===== src/rtl/rah_div_pkg.sv =====
// Shared types and packet layout for the RAH divider app stage.
package rah_div_pkg;

    typedef enum logic [2:0] {
        IDLE,
        FETCH,
        CAPTURE,
        PREP,
        DIV,
        FIX,
        WRITE
    } state_t;

    localparam int unsigned DEF_OP_WIDTH     = 24;
    localparam int unsigned DEF_PACKET_WIDTH = 2 * DEF_OP_WIDTH;

    // Request packet {dividend, divisor} and result packet {quotient, remainder}
    localparam int unsigned DIVIDEND_MSB = DEF_PACKET_WIDTH - 1;
    localparam int unsigned DIVIDEND_LSB = DEF_OP_WIDTH;
    localparam int unsigned DIVISOR_MSB  = DEF_OP_WIDTH - 1;
    localparam int unsigned DIVISOR_LSB  = 0;
    localparam int unsigned QUO_MSB      = DEF_PACKET_WIDTH - 1;
    localparam int unsigned QUO_LSB      = DEF_OP_WIDTH;
    localparam int unsigned REM_MSB      = DEF_OP_WIDTH - 1;
    localparam int unsigned REM_LSB      = 0;

    localparam logic [DEF_OP_WIDTH-1:0] DIV0_QUO = '1;

endpackage


===== src/rtl/rah_div_step.sv =====
// One radix-2 restoring division step: shift {rem, quo} left, trial-subtract, keep if non-negative.
module rah_div_step #(
    parameter int unsigned OP_WIDTH = 24
) (
    input  logic [OP_WIDTH:0]   rem_in,
    input  logic [OP_WIDTH-1:0] quo_in,
    input  logic [OP_WIDTH-1:0] divisor,
    output logic [OP_WIDTH:0]   rem_out,
    output logic [OP_WIDTH-1:0] quo_out
);

    logic [OP_WIDTH+1:0] shifted;
    logic [OP_WIDTH+1:0] trial;
    logic                trial_neg;

    always_comb begin
        shifted   = {rem_in, quo_in[OP_WIDTH-1]};
        trial     = shifted - {2'b00, divisor};
        trial_neg = trial[OP_WIDTH+1];
        rem_out   = trial_neg ? shifted[OP_WIDTH:0] : trial[OP_WIDTH:0];
        quo_out   = {quo_in[OP_WIDTH-2:0], ~trial_neg};
    end

endmodule


===== src/rtl/rah_div_engine.sv =====
// Sequential divider between a RAH decoder queue and encoder: pop request, divide, push result.
module rah_div_engine
    import rah_div_pkg::*;
#(
    parameter int unsigned RAH_PACKET_WIDTH = DEF_PACKET_WIDTH,
    parameter int unsigned OP_WIDTH         = DEF_OP_WIDTH,
    parameter bit          SIGNED           = 1'b0
) (
    input  logic                        clk,
    input  logic                        rst,
    input  logic [RAH_PACKET_WIDTH-1:0] rd_data,
    input  logic                        q_empty,
    output logic                        request_data,
    input  logic                        wr_full,
    output logic                        wr_en,
    output logic [RAH_PACKET_WIDTH-1:0] wr_data,
    output logic                        busy
);

    localparam int unsigned CNT_W   = $clog2(OP_WIDTH);
    localparam int unsigned DVD_LSB = OP_WIDTH;

    state_t              state;
    logic [OP_WIDTH-1:0] dvd;
    logic [OP_WIDTH-1:0] dvs;
    logic [OP_WIDTH-1:0] quo;
    logic [OP_WIDTH:0]   rem;
    logic [CNT_W-1:0]    cnt;
    logic                neg_q;
    logic                neg_r;

    logic [OP_WIDTH:0]   rem_nx;
    logic [OP_WIDTH-1:0] quo_nx;
    logic [OP_WIDTH-1:0] quo_fix;
    logic [OP_WIDTH-1:0] rem_fix;

    rah_div_step #(.OP_WIDTH(OP_WIDTH)) u_step (
        .rem_in  (rem),
        .quo_in  (quo),
        .divisor (dvs),
        .rem_out (rem_nx),
        .quo_out (quo_nx)
    );

    // Sign restoration of the magnitude result
    always_comb begin
        quo_fix = neg_q ? -quo : quo;
        rem_fix = neg_r ? -rem[OP_WIDTH-1:0] : rem[OP_WIDTH-1:0];
    end

    always_ff @(posedge clk or posedge rst) begin
        if (rst) begin
            state        <= IDLE;
            request_data <= 1'b0;
            wr_en        <= 1'b0;
            wr_data      <= '0;
            busy         <= 1'b0;
            dvd          <= '0;
            dvs          <= '0;
            quo          <= '0;
            rem          <= '0;
            cnt          <= '0;
            neg_q        <= 1'b0;
            neg_r        <= 1'b0;
        end else begin
            unique case (state)
                IDLE: begin
                    if (!q_empty) begin
                        state        <= FETCH;
                        request_data <= 1'b1;
                        busy         <= 1'b1;
                    end
                end
                FETCH: begin
                    request_data <= 1'b0;
                    state        <= CAPTURE;
                end
                CAPTURE: begin
                    dvd   <= rd_data[RAH_PACKET_WIDTH-1:DVD_LSB];
                    dvs   <= rd_data[OP_WIDTH-1:0];
                    state <= PREP;
                end
                PREP: begin
                    if (SIGNED) begin
                        quo   <= dvd[OP_WIDTH-1] ? -dvd : dvd;
                        dvs   <= dvs[OP_WIDTH-1] ? -dvs : dvs;
                        neg_q <= dvd[OP_WIDTH-1] ^ dvs[OP_WIDTH-1];
                        neg_r <= dvd[OP_WIDTH-1];
                    end else begin
                        quo   <= dvd;
                        neg_q <= 1'b0;
                        neg_r <= 1'b0;
                    end
                    rem   <= '0;
                    cnt   <= CNT_W'(OP_WIDTH - 1);
                    state <= DIV;
                end
                DIV: begin
                    rem <= rem_nx;
                    quo <= quo_nx;
                    if (cnt == '0) begin
                        state <= FIX;
                    end else begin
                        cnt <= cnt - CNT_W'(1);
                    end
                end
                FIX: begin
                    // A zero divisor has zero magnitude in both modes
                    if (dvs == '0) begin
                        wr_data <= {{OP_WIDTH{1'b1}}, dvd};
                    end else begin
                        wr_data <= {quo_fix, rem_fix};
                    end
                    wr_en <= !wr_full;
                    state <= WRITE;
                end
                WRITE: begin
                    // wr_en high here means the write strobe is in its single cycle
                    if (wr_en) begin
                        wr_en <= 1'b0;
                        if (!q_empty) begin
                            state        <= FETCH;
                            request_data <= 1'b1;
                        end else begin
                            state <= IDLE;
                            busy  <= 1'b0;
                        end
                    end else if (!wr_full) begin
                        wr_en <= 1'b1;
                    end
                end
                default: begin
                    state        <= IDLE;
                    request_data <= 1'b0;
                    wr_en        <= 1'b0;
                    busy         <= 1'b0;
                end
            endcase
        end
    end

endmodule

===== config.mk =====
export PLATFORM = asap7
export DESIGN_NAME = rah_div_engine
export DESIGN_NICKNAME = d
export VERILOG_FILES = /design/src/rtl/rah_div_pkg.sv /design/src/rtl/rah_div_step.sv /design/src/rtl/rah_div_engine.sv
export SDC_FILE = /design/constraint.sdc
export NUM_CORES = 1
export LEC_CHECK = 0
export BUFFER_PORTS_ARGS = -buffer_cell BUFx2_ASAP7_75t_R
export CAP_MARGIN = 0
export CORE_ASPECT_RATIO = 1.25
export CORE_MARGIN = 0.5
export CORE_UTILIZATION = 55
export CORNER = TC
export DETAILED_ROUTE_END_ITERATION = 10
export GPL_TIMING_DRIVEN = 0
export PLACE_DENSITY = 0.8
export RECOVER_POWER = 50
export SLEW_MARGIN = 40
export SYNTH_ARGS = -nofsm -noshare
export SYNTH_HDL_FRONTEND = slang
export SYNTH_SLANG_ARGS = --single-unit

===== constraint.sdc =====
# times in ps, capacitances in fF
create_clock -name clk -period 640 [get_ports clk]
set_input_delay 96 -clock clk [delete_from_list [all_inputs] [get_ports clk]]
set_output_delay 96 -clock clk [all_outputs]
set_load 1 [all_outputs]

; After elaboration in Yosys (flattened, before gate mapping)
; Cells that the tools add are included.
[op_classes]
n_addsub = 2
eq_ne = 11
mux = 21
n_bitwise = 3
n_reduce_logical = 12
[ops]
columns = cell, count
row1 = 25-bit case mux with 2 select lines, 1
row2 = 48-bit 2-to-1 mux, 1
row3 = 24-bit case mux with 2 select lines, 1
row4 = 26-bit by 24-bit subtractor with 26-bit output, 1
row5 = 25-bit 2-to-1 mux, 1
row6 = 24-bit zero test, 1
row7 = 3-bit case mux with 7 select lines, 1
row8 = "2-bit != test, second input constant", 5
row9 = 5-bit case mux with 2 select lines, 1
row10 = 5-bit OR reduction, 2
row11 = "3-bit equality test, second input constant", 3
row12 = 3-bit 2-to-1 mux, 3
row13 = 1-bit case mux with 3 select lines, 3
row14 = 1-bit 2-to-1 mux, 8
row15 = "3-bit by 2-bit equality test with 1-bit output, second input constant", 2
row16 = 5-bit zero test, 1
row17 = 5-bit 2-to-1 mux, 1
row18 = "5-bit by 1-bit subtractor with 5-bit output, second input constant", 1
row19 = 2-bit AND reduction, 2
row20 = 4-bit AND reduction, 1
row21 = 4-bit OR reduction, 1
row22 = "3-bit by 1-bit equality test with 1-bit output, second input constant", 1
row23 = 3-bit zero test, 1
row24 = 1-bit NOT, 3
row25 = other kinds (3), 3
[totals]
register_bits = 156
elab_cells = 59

; Depth between registers and ports, before layout
; Gate-level depths: netlist of run 1.
[depth]
ltp_word = 4
depth_mapped = 12
mapped_depth_nobuf = 12

; By module
; A second synthesis of run 1 with hierarchy kept.
[hier_totals]
hier_cells = 1127
area_unflattened_um2 = 156.166
[by_module_without_submodules]
columns = mod, n_inst, cells_per_inst, area_per_inst_um2, seq_area_each_um2
row1 = rah_div_engine, 1, 773, 116.800, 59.136
row2 = rah_div_step, 1, 354, 39.366, 0.000

; Worst setup path before layout of run 1
; Ideal clock, no wire load.
[synth_path]
path_kind = register to register
startpoint = reg rem[2]
endpoint = reg rem[3]
setup_ps = 18.9
arrival_time_ps = 368.0
path_slack_ps = 253.1
stages_incl_launch_ff = 12
n_path_buf = 1
period_less_slack_ps = 386.9
cell_sequence = DFFASRHQNx1 > INVx1 > AOI221x1 > AO33x2 > OR4x1 > AO21x1 > AND3x2 > XNOR2x1 > BUFx6f > AND2x4 > XNOR2x1 > AO22x2
[synth_via]
elab_chain_len = 3
[synth_rtl]
columns = element, line
row1 = from (decl), rah_div_engine.sv:27  ; logic [OP_WIDTH:0] rem;
row2 = from (signal assigned), rah_div_engine.sv:99  ; rem <= rem_nx;
row3 = 26-bit by 24-bit subtractor with 26-bit output, rah_div_step.sv:18  ; trial = shifted - {2'b00, divisor};
row4 = 25-bit 2-to-1 mux *, rah_div_step.sv:20  ; rem_out = trial_neg ? shifted[OP_WIDTH:0] : trial[OP_WIDTH:0];
row5 = 25-bit case mux with 2 select lines *, rah_div_engine.sv:66  ; unique case (state)
; Every way passes the cells marked *; elsewhere a longest branch is shown, timed or not.
; A chain may end at the register's enable or synchronous reset.

; Worst setup path after layout of run 1
; Ends and elaborated chain as after synthesis.

==> flow_summary.yaml, run 1 <==
logic_synthesis:
  synth.distinct_cells: 42
  synthArstFlopShare: 1.000
  synthFlopType: "DFFASRHQNx1"
  synth_top_area_share: 0.4276
  postSynthAreaPerCell_um2: 0.1407
  ys_seq_area_frac: 0.4276
  synth_area_leader_cell: "DFFASRHQNx1"
  syn_inst: 983
  syn-cell-area_um2: 138.3
  yosys_warnings: 1
  synth.ff_latch_count: 156
  ys_top_cells_by_area: "DFFASRHQNx1, AO21x1, NAND2x1"
cells_and_area:
  n_antenna_cell: 0
  utilization: 0.6542
  fillers: 1352
  finalInstanceArea_um2: 161.8
  syn2layout_area_growth_pct: 17.02
  drive_above_1_share: 0.3558
  final_nets: 1317
clock_network:
  ctsHoldBuffers: 0
  worstSkewPairLatency_ps: 87
  h-tree-depth: 4
  cts_root_buffer: "BUFx4"
  clkSinkCount: 156
  post_cts_resize_count: 0
  clockBufferDepth: 2
  tritoncts: "done"
  clk_pin_slew_ps: 19
  numCtsBuffers: 17
  postCtsSetupRepairBufs: 0
routing:
  drc: 0
  drtIter0Drc: 277
  via_per_inst: 7.062
  wl_per_cell_um: 2.067
  wirelength_um: 2906
  ant_nets: 0
  first_pass_iters: 4
  vias: 9929
timing:
  relSlewSlack: 0.4229
  hold_viol_final: 0
  holdWs_ps: 30.00
  layout_min_cycle_time_ps: 445.7
  rsz0062_at_grt: "no"
  tns_ps: 0
  worst_slew_pin_slew_ps: 184.7
  slew_violations: 0
  skew_ps: 6.506
  max_freq_mhz: 2244
  fin_crit_sh: 0.6964
  finalSetupViolCount: 0
floorplan:
  core.rowCount: 65
  die_h_um: 18.73
  core_area_um2: 247.4
  start_util: 0.5591
  dieArea_um2: 284.3
  chipWidth_um: 15.18
  ioPinCount: 103
worst_hold_path:
  hold_path_class: "in2reg"
  hold_depth: 2
power_and_ir_drop:
  leakage_nw: 122.9
  max-vdd-ir-drop_mv: 2.883
  powerDensity_nw_per_um2: 9258
  finalPower_w: 0.001498
critical_path:
  r2r_cells: 11
  critPathTopFamily: "compound AO/OA/AOI/OAI gates"
  worstPathCellList: "INVx1 -> AOI221x1 -> AO33x2 -> OR4x1 -> AO21x1 -> AND3x2 -> XNOR2x1 -> BUFx6f -> AND2x4 -> XNOR2x1 -> AO22x2"
  crit_required_ps: 705
  path_class: "reg2reg"
  crit_path_end_kind: "flip-flop"
  cpMostUsedCell: "XNOR2x1"
  worstPathArrival_ps: 511
  cp_num_buf_inv: 2
  start_kind: "flip-flop"
  cp_max_fo: 10
  critical_path_depth: 11
  slowest_delay_ps: 81
  cp_slowest_cell: "DFFASRHQNx1"
global_route:
  grt_max_degree: 38
  grt_pass1_wl_um: 4550
  grt_use_total: 0.1277
  grt_overflow: 0
  grt_pass1_vias: 9136
placed_design:
  dpl.hpwl_um: 2271
  dpl_cell_area_um2: 157.9
  portBuffers: 102
  gp_congestion: 0.5745
run_status:
  status: "finished clean"
job:
  timing.max_cap.violations: 0
-- layout make-up --
| cell class | count | area [um^2] | area share |
|---|---|---|---|
| buffer | 65 | 5.118 | 0.03162 |
| multi-input combinational | 619 | 67.71 | 0.4184 |
| clock buffer | 20 | 3.922 | 0.02424 |
| timing repair buffer | 107 | 7.800 | 0.04820 |
| inverter | 142 | 6.284 | 0.03883 |
| sequential | 156 | 59.14 | 0.3654 |
| tie | 156 | 6.823 | 0.04217 |
| tap | 130 | 3.791 | 0.02343 |
| clock inverter | 11 | 1.239 | 0.007658 |
-- per-layer routing --
metal  up-vias  track usage  wire, um
M3         661       0.2944      1627
M6           0            0         0
M1        3676            -         -
M2        5494       0.2730       945
M5           0      0.02602        70
M4          98      0.02326       262
M7           -            0         0
-- final timing paths --
check / start / endpoint / slack, ps
setup / recovery: rem[2] / rem[3] / 194
hold / removal: rd_data[10] / dvs[10] / 30
setup reg to reg: rem[2] / rem[3] / 194
hold reg to reg: wr_data[30] / wr_data[30] / 57
max in group asynchronous: rst / rem[5] / 296
min in group asynchronous: rst / wr_data[41] / 49
-- cells in the mapped netlist, drive strengths merged (4+ instances only) --
cell	number
DFFASRHQN	156
INV	142
AO21	100
NAND2	93
BUF	65
OA211	63
OA21	55
XNOR2	54
AND2	46
AND3	38
AOI21	34
AO22	25
OR3	13
OAI21	12
OR2	12
MAJ	11
AND4	10
NOR2	8
OR4	7
NAND3	6
XOR2	5
AO221	4
AO31	4
AO32	4
AOI22	4
-- flip-flops by register name, summed over array words and instances (netlist names) --
register      count
dvd              24
rem              25
busy              1
wr_data          48
dvs              24
request_data      1
state             3
cnt               5
quo              24
wr_en             1
-- through the flow --
stage	setup slack, ps	cells
6_report	194.3	1406
5_1_grt	184.1	1406
4_1_cts	201.0	1406
3_5_place_dp	207.6	1375
2_1_floorplan	120.3	1138
3_3_place_gp	-9.585	1370
-- kinds of logic after synthesis --
logic type      Yosys count  synth area share
other cells               1         0.0003163
xor+xnor                 59           0.07043
flops                   156            0.4276
fa+ha+maj                12           0.01191
buf+inv                 207           0.08245
simple gates            236            0.1588
compound gates          312            0.2485
-- where the power goes --
part           internal (W)  leakage (nW)  total (W)  switching [W]
Clock              0.000135          7.06   0.000254       0.000119
Combinational      0.000359          89.0   0.000718       0.000358
Sequential         0.000421          26.7   0.000526       0.000105
-- placed cells by master (no fill, tap or decap), types with 5 or more instances in the layout --
cell,synthesis,final
OAI21x1,12,12
NAND2x1,93,93
INVx1,139,139
XOR2x2,5,5
BUFx10,0,17
AO22x1,11,11
NAND3x1,6,6
OR4x1,7,7
AND2x2,37,37
AND4x1,10,10
XNOR2x1,19,19
BUFx2,53,160
OA21x2,55,55
AND2x4,9,9
MAJx2,11,11
XNOR2x2,35,35
BUFx3,8,8
OR2x2,12,12
NOR2x1,8,8
AOI21x1,34,34
OR3x1,13,13
OA211x2,63,63
AND3x1,37,37
DFFASRHQNx1,156,156
TIEHIx1,1,156
AO22x2,14,14
AO21x1,100,100
(Power assumes the default switching activity.)
==> run 2, diff against run 1 <==
- ABC_AREA: unset -> 1
- PLACE_DENSITY: 0.8 -> 0.82
- clock period: 640 -> 400 ps (I/O delays scaled with it)
==> flow_summary.yaml, run 2 <==
floorplan:
  ioPinCount: 103
  chipWidth_um: 15.80
  core.rowCount: 68
  start_util: 0.5567
  die_h_um: 19.51
  core_area_um2: 270.7
  dieArea_um2: 308.3
clock_network:
  clk_pin_slew_ps: 17
  worstSkewPairLatency_ps: 86
  tritoncts: "done"
  clockBufferDepth: 2
  cts_root_buffer: "BUFx4"
  h-tree-depth: 4
  clkSinkCount: 156
  numCtsBuffers: 17
placed_design:
  gp_congestion: 0.5913
  dpl.hpwl_um: 2500
  dpl_cell_area_um2: 169.8
  dp_slack_ps: 2.296
  portBuffers: 102
logic_synthesis:
  syn_inst: 1125
  synthFlopType: "DFFASRHQNx1"
  syn-cell-area_um2: 150.7
  yosys_warnings: 1
  synth_area_leader_cell: "DFFASRHQNx1"
  ys_seq_area_frac: 0.3925
  synth.most_common_cell: "INVx1"
  synth_top_area_share: 0.3925
  synth.distinct_cells: 38
  ys_top_cells_by_area: "DFFASRHQNx1, OAI21x1, NAND2x1"
  synth.ff_latch_count: 156
  synthArstFlopShare: 1.000
  postSynthAreaPerCell_um2: 0.1339
  synthTopCellsByCount: "INVx1, DFFASRHQNx1, NAND2x1, AO21x1, OAI21x1"
cells_and_area:
  top_register: "wr_data"
  finalInstanceArea_um2: 175.7
  drive_above_1_share: 0.2224
  n_antenna_cell: 0
  mostFrequentLayoutCells: "BUFx2, INVx1, DFFASRHQNx1, TIEHIx1, NAND2x1"
  fillers: 1485
  reg_top3: "wr_data (48), rem (25)"
  multi_input_area_um2: 78.00
  syn2layout_area_growth_pct: 16.58
  final_nets: 1474
  seq_area_um2: 59.14
  final_common_cell: "BUFx2"
  largest_reg_flops: 48
global_route:
  grt_pass1_vias: 10110
  grt_pass1_wl_um: 4927
  grt_overflow: 0
  grt_use_total: 0.1254
  grt_max_degree: 66
critical_path:
  r2r_cells: 12
  reg2reg_slack_ps: 14
  crit_path_end_kind: "flip-flop"
  cp_slowest_cell: "DFFASRHQNx1"
  worstPathCellList: "INVx2 -> NOR2x1 -> AOI21x1 -> AOI21x1 -> INVx1 -> AOI21x1 -> NOR2x1 -> OAI21x1 -> NAND2x2 -> BUFx12f -> OAI21x1 -> OAI21x1"
  critPathTopFamily: "compound AO/OA/AOI/OAI gates"
  worstPathArrival_ps: 451
  path_class: "reg2reg"
  rr_startpoint: "rem[5]"
  start_kind: "flip-flop"
  cp_num_buf_inv: 3
  cp_max_fo: 10
  crit_required_ps: 464
  slowest_delay_ps: 78
  r2r-end: "rem[10]"
timing:
  worst_slew_pin_slew_ps: 296.4
  finalSetupViolCount: 0
  relSlewSlack: 0.07364
  rsz0062_at_grt: "no"
  holdWs_ps: 6.053
  fin_crit_sh: 0.9654
  hold_viol_final: 0
  slew_violations: 0
  fin_ws_ps: 13.84
  tns_ps: 0
  skew_ps: 6.133
  max_freq_mhz: 2590
  layout_min_cycle_time_ps: 386.2
worst_hold_path:
  min_to: "dvs[6]"
  hold_path_class: "in2reg"
  hold_start: "rd_data[6]"
  hold_depth: 3
routing:
  wirelength_um: 3078
  drc: 0
  drtIter0Drc: 136
  wl_per_cell_um: 1.966
  vias: 10640
  ant_nets: 0
  via_per_inst: 6.793
  first_pass_iters: 3
run_status:
  status: "finished clean"
job:
  timing.max_cap.violations: 0
==> run 2: cell count changes after synthesis, moves of 27 or more <==
cell	before	now
AND2x2	37	7
AND3x1	37	66
AOI21x1	34	64
AOI22x1	4	53
NOR2x1	8	100
OA211x2	63	1
OA21x2	55	7
OAI21x1	12	108
XOR2x2	5	32
==> run 2: final cells by class <==
type | instances | area share
Buffer | 60 | 0.02988
Clock buffer | 24 | 0.02565
Clock inverter | 4 | 0.001992
Inverter | 182 | 0.04739
Multi-Input combinational cell | 726 | 0.4440
Sequential cell | 156 | 0.3366
Tap cell | 136 | 0.02257
Tie cell | 156 | 0.03884
Timing Repair Buffer | 122 | 0.05303
==> run 2: timing repair <==
item                                    CTS  global route
endpoints found under the setup margin   15            40
pin swaps                                 0             1
hold buffers                             14             0
hold endpoints to repair                 41             0
setup buffers                             1             3
gates resized for setup                   0             2
==> run 2: worst max path at each step <==
stage	startpoint	endpoint	slack [ps]	depth (start not counted)
after CTS	quo[23]	rem[10]	7	12
after global routing	rem[5]	rem[10]	0.1	12
after floorplan	rem[0]	rem[19]	39	12
after detailed placement	rem[0]	rem[9]	2	12
final	rem[5]	rem[10]	14	12
after global placement	rem[0]	rem[11]	4	12
==> run 2: kinds of logic after synthesis <==
kind of cell | Yosys count | share of synthesized area
fa+ha+maj | 2 | 0.002225
simple gates | 320 | 0.1955
flops | 156 | 0.3925
other cells | 1 | 0.0002903
xor+xnor | 55 | 0.05902
buf+inv | 242 | 0.08999
compound gates | 349 | 0.2606
==> run 2: worst reg2reg max path: stages, from the launching register on <==
cell	delay, ps
DFFASRHQNx1	78
INVx2	32
NOR2x1	18
AOI21x1	24
AOI21x1	20
INVx1	21
AOI21x1	21
NOR2x1	24
OAI21x1	22
NAND2x2	40
BUFx12f	33
OAI21x1	17
OAI21x1	14
==> run 2: metal layers <==
metal	global-route usage	wire, um	vias up
M3	0.2916	1767	578
M1	-	-	4075
M6	0	0	0
M2	0.2681	990	5907
M5	0.02353	56	0
M4	0.02082	263	78
M7	0	0	-
==> run 2: metrics by stage <==
| stage | util | instances |
|---|---|---|
| after floorplan | - | 1280 |
| after global placement | 0.6240 | 1518 |
| after detailed placement | 0.6275 | 1520 |
| after CTS | 0.6495 | 1563 |
| after global routing | 0.6491 | 1566 |
| final | 0.6491 | 1566 |
Power of run 2 is left out: the tool's default activity adds up to more than one toggle a clock period on the data nets, which glitch-free logic cannot reach.
==> run 3, diff against run 2 <==
- PLACE_DENSITY: 0.82 -> 0.79
- REMOVE_ABC_BUFFERS: unset -> 1
- clock period: 400 -> 450 ps (I/O delays scaled with it)
==> flow_summary.yaml, run 3 (synthesis gave the netlist of run 2 again) <==
run_status:
  status: "finished clean"
cells_and_area:
  mostFrequentLayoutCells: "DFFASRHQNx1, TIEHIx1, INVx1"
  n_antenna_cell: 0
  reg_top3: "wr_data (48), rem (25)"
  drive_above_1_share: 0.2097
  final_nets: 1443
  top_register: "wr_data"
  syn2layout_area_growth_pct: 16.46
  largest_reg_flops: 48
  finalInstanceArea_um2: 175.5
floorplan:
  die_h_um: 19.51
  core.rowCount: 68
  ioPinCount: 103
  core_area_um2: 270.7
  start_util: 0.5567
  dieArea_um2: 308.3
  chipWidth_um: 15.80
placed_design:
  dpl_cell_area_um2: 170.2
  portBuffers: 102
  gp_congestion: 0.5668
  dp_slack_ps: -18.82
  dpl.hpwl_um: 2391
critical_path:
  cpMostUsedCell: "AO21x1"
  worstPathArrival_ps: 493
  critPathTopFamily: "buffers and inverters"
  cp_num_buf_inv: 4
  start_kind: "flip-flop"
  slowest_delay_ps: 81
  path_class: "reg2reg"
  cp_slowest_cell: "DFFASRHQNx1"
  worstPathCellList: "BUFx4f -> INVx2 -> OR3x1 -> AND2x4 -> BUFx6f -> BUFx12 -> AO21x1 -> AO21x1 -> OAI21x1"
  crit_required_ps: 512
  crit_path_end_kind: "flip-flop"
  cp_max_fo: 31
timing:
  worst_slew_pin_slew_ps: 159.1
  hold_viol_final: 0
  fin_ws_ps: 19.30
  relSlewSlack: 0.5027
  layout_min_cycle_time_ps: 430.7
  slew_violations: 0
  finalSetupViolCount: 0
  max_freq_mhz: 2322
  fin_crit_sh: 0.9571
  skew_ps: 6.171
  rsz0062_at_grt: "no"
global_route:
  grt_pass1_wl_um: 4880
  grt_pass1_vias: 9972
  grt_use_total: 0.1237
  grt_use_m3: 0.2730
  grt_max_degree: 38
  m4_usage: 0.02069
  grt_use_m2: 0.2760
  grt-busiest-layer: "M2"
  grt_overflow: 0
clock_network:
  worstSkewPairLatency_ps: 87
  numCtsBuffers: 17
  clkSinkCount: 156
  postCtsSetupRepairBufs: 0
  h-tree-depth: 4
  clockBufferDepth: 2
  tritoncts: "done"
  clk_pin_slew_ps: 16
  cts_root_buffer: "BUFx4"
routing:
  drc: 0
  wl_per_cell_um: 2.012
  ant_nets: 0
  vias: 10790
  drtIter0Drc: 218
  wirelength_um: 3095
  via_per_inst: 7.018
  first_pass_iters: 4
job:
  timing.max_cap.violations: 0
worst_hold_path:
  hold_path_class: "in2reg"
## run 3: cell type report
cell class              instances  area [um^2]
repair buffers                150        13.81
flip-flops and latches        156        59.14
fillers                      1478        95.18
multi-input cells             727        78.21
tie cells                     156        6.823
inverters                     182        8.471
clock buffers                  23        4.170
clock inverters                 8       0.9040
well taps                     136        3.966
## run 3: worst register-to-register path: cells and delay by family (launching register included)
| kind | cells | stage delay, ps |
|---|---|---|
| buffers and inverters | 4 | 148 |
| DFF | 1 | 81 |
| AOI/OAI and AO/OA | 3 | 70 |
| and+or+nand+nor | 2 | 110 |
## run 3: path summary, 6_finish.rpt
path	startpoint	endpoint	slack, ps	cells after the start
min	wr_full	wr_en	9	3
max in group asynchronous	rst	rem[6]	84	7
max	state[2]	quo[8]	19	9
min reg2reg	cnt[0]	cnt[0]	57	1
min in group asynchronous	rst	dvs[20]	41	4
max reg2reg	state[2]	quo[8]	19	9
## run 3: repair_timing
item | 4_1_cts | 5_1_grt
pin swaps | 0 | 1
resized for setup | 3 | 2
hold buffers | 12 | 1
endpoints found under the hold margin | 23 | 4
cloned | 0 | 1
setup endpoints to repair | 24 | 13
## run 3: metal layers
layer / wire, um / vias up
M1: - / 4015
M2: 1030 / 6040
M3: 1709 / 649
M4: 269 / 87
M5: 85 / 2
M6: 0 / 0
M7: 0 / -
## run 3: stage by stage
stage,utilization,setup TNS (ps),cells,hold WS [ps]
after floorplan,-,-38051,1220,55.01
after global placement,0.6045,-84776,1458,57.06
after detailed placement,0.6290,-222.4,1491,57.58
after CTS,0.6513,0,1534,2.254
after global routing,0.6484,0,1538,4.547
final,0.6484,0,1538,9.171
Power of run 3 is left out for the same reason.
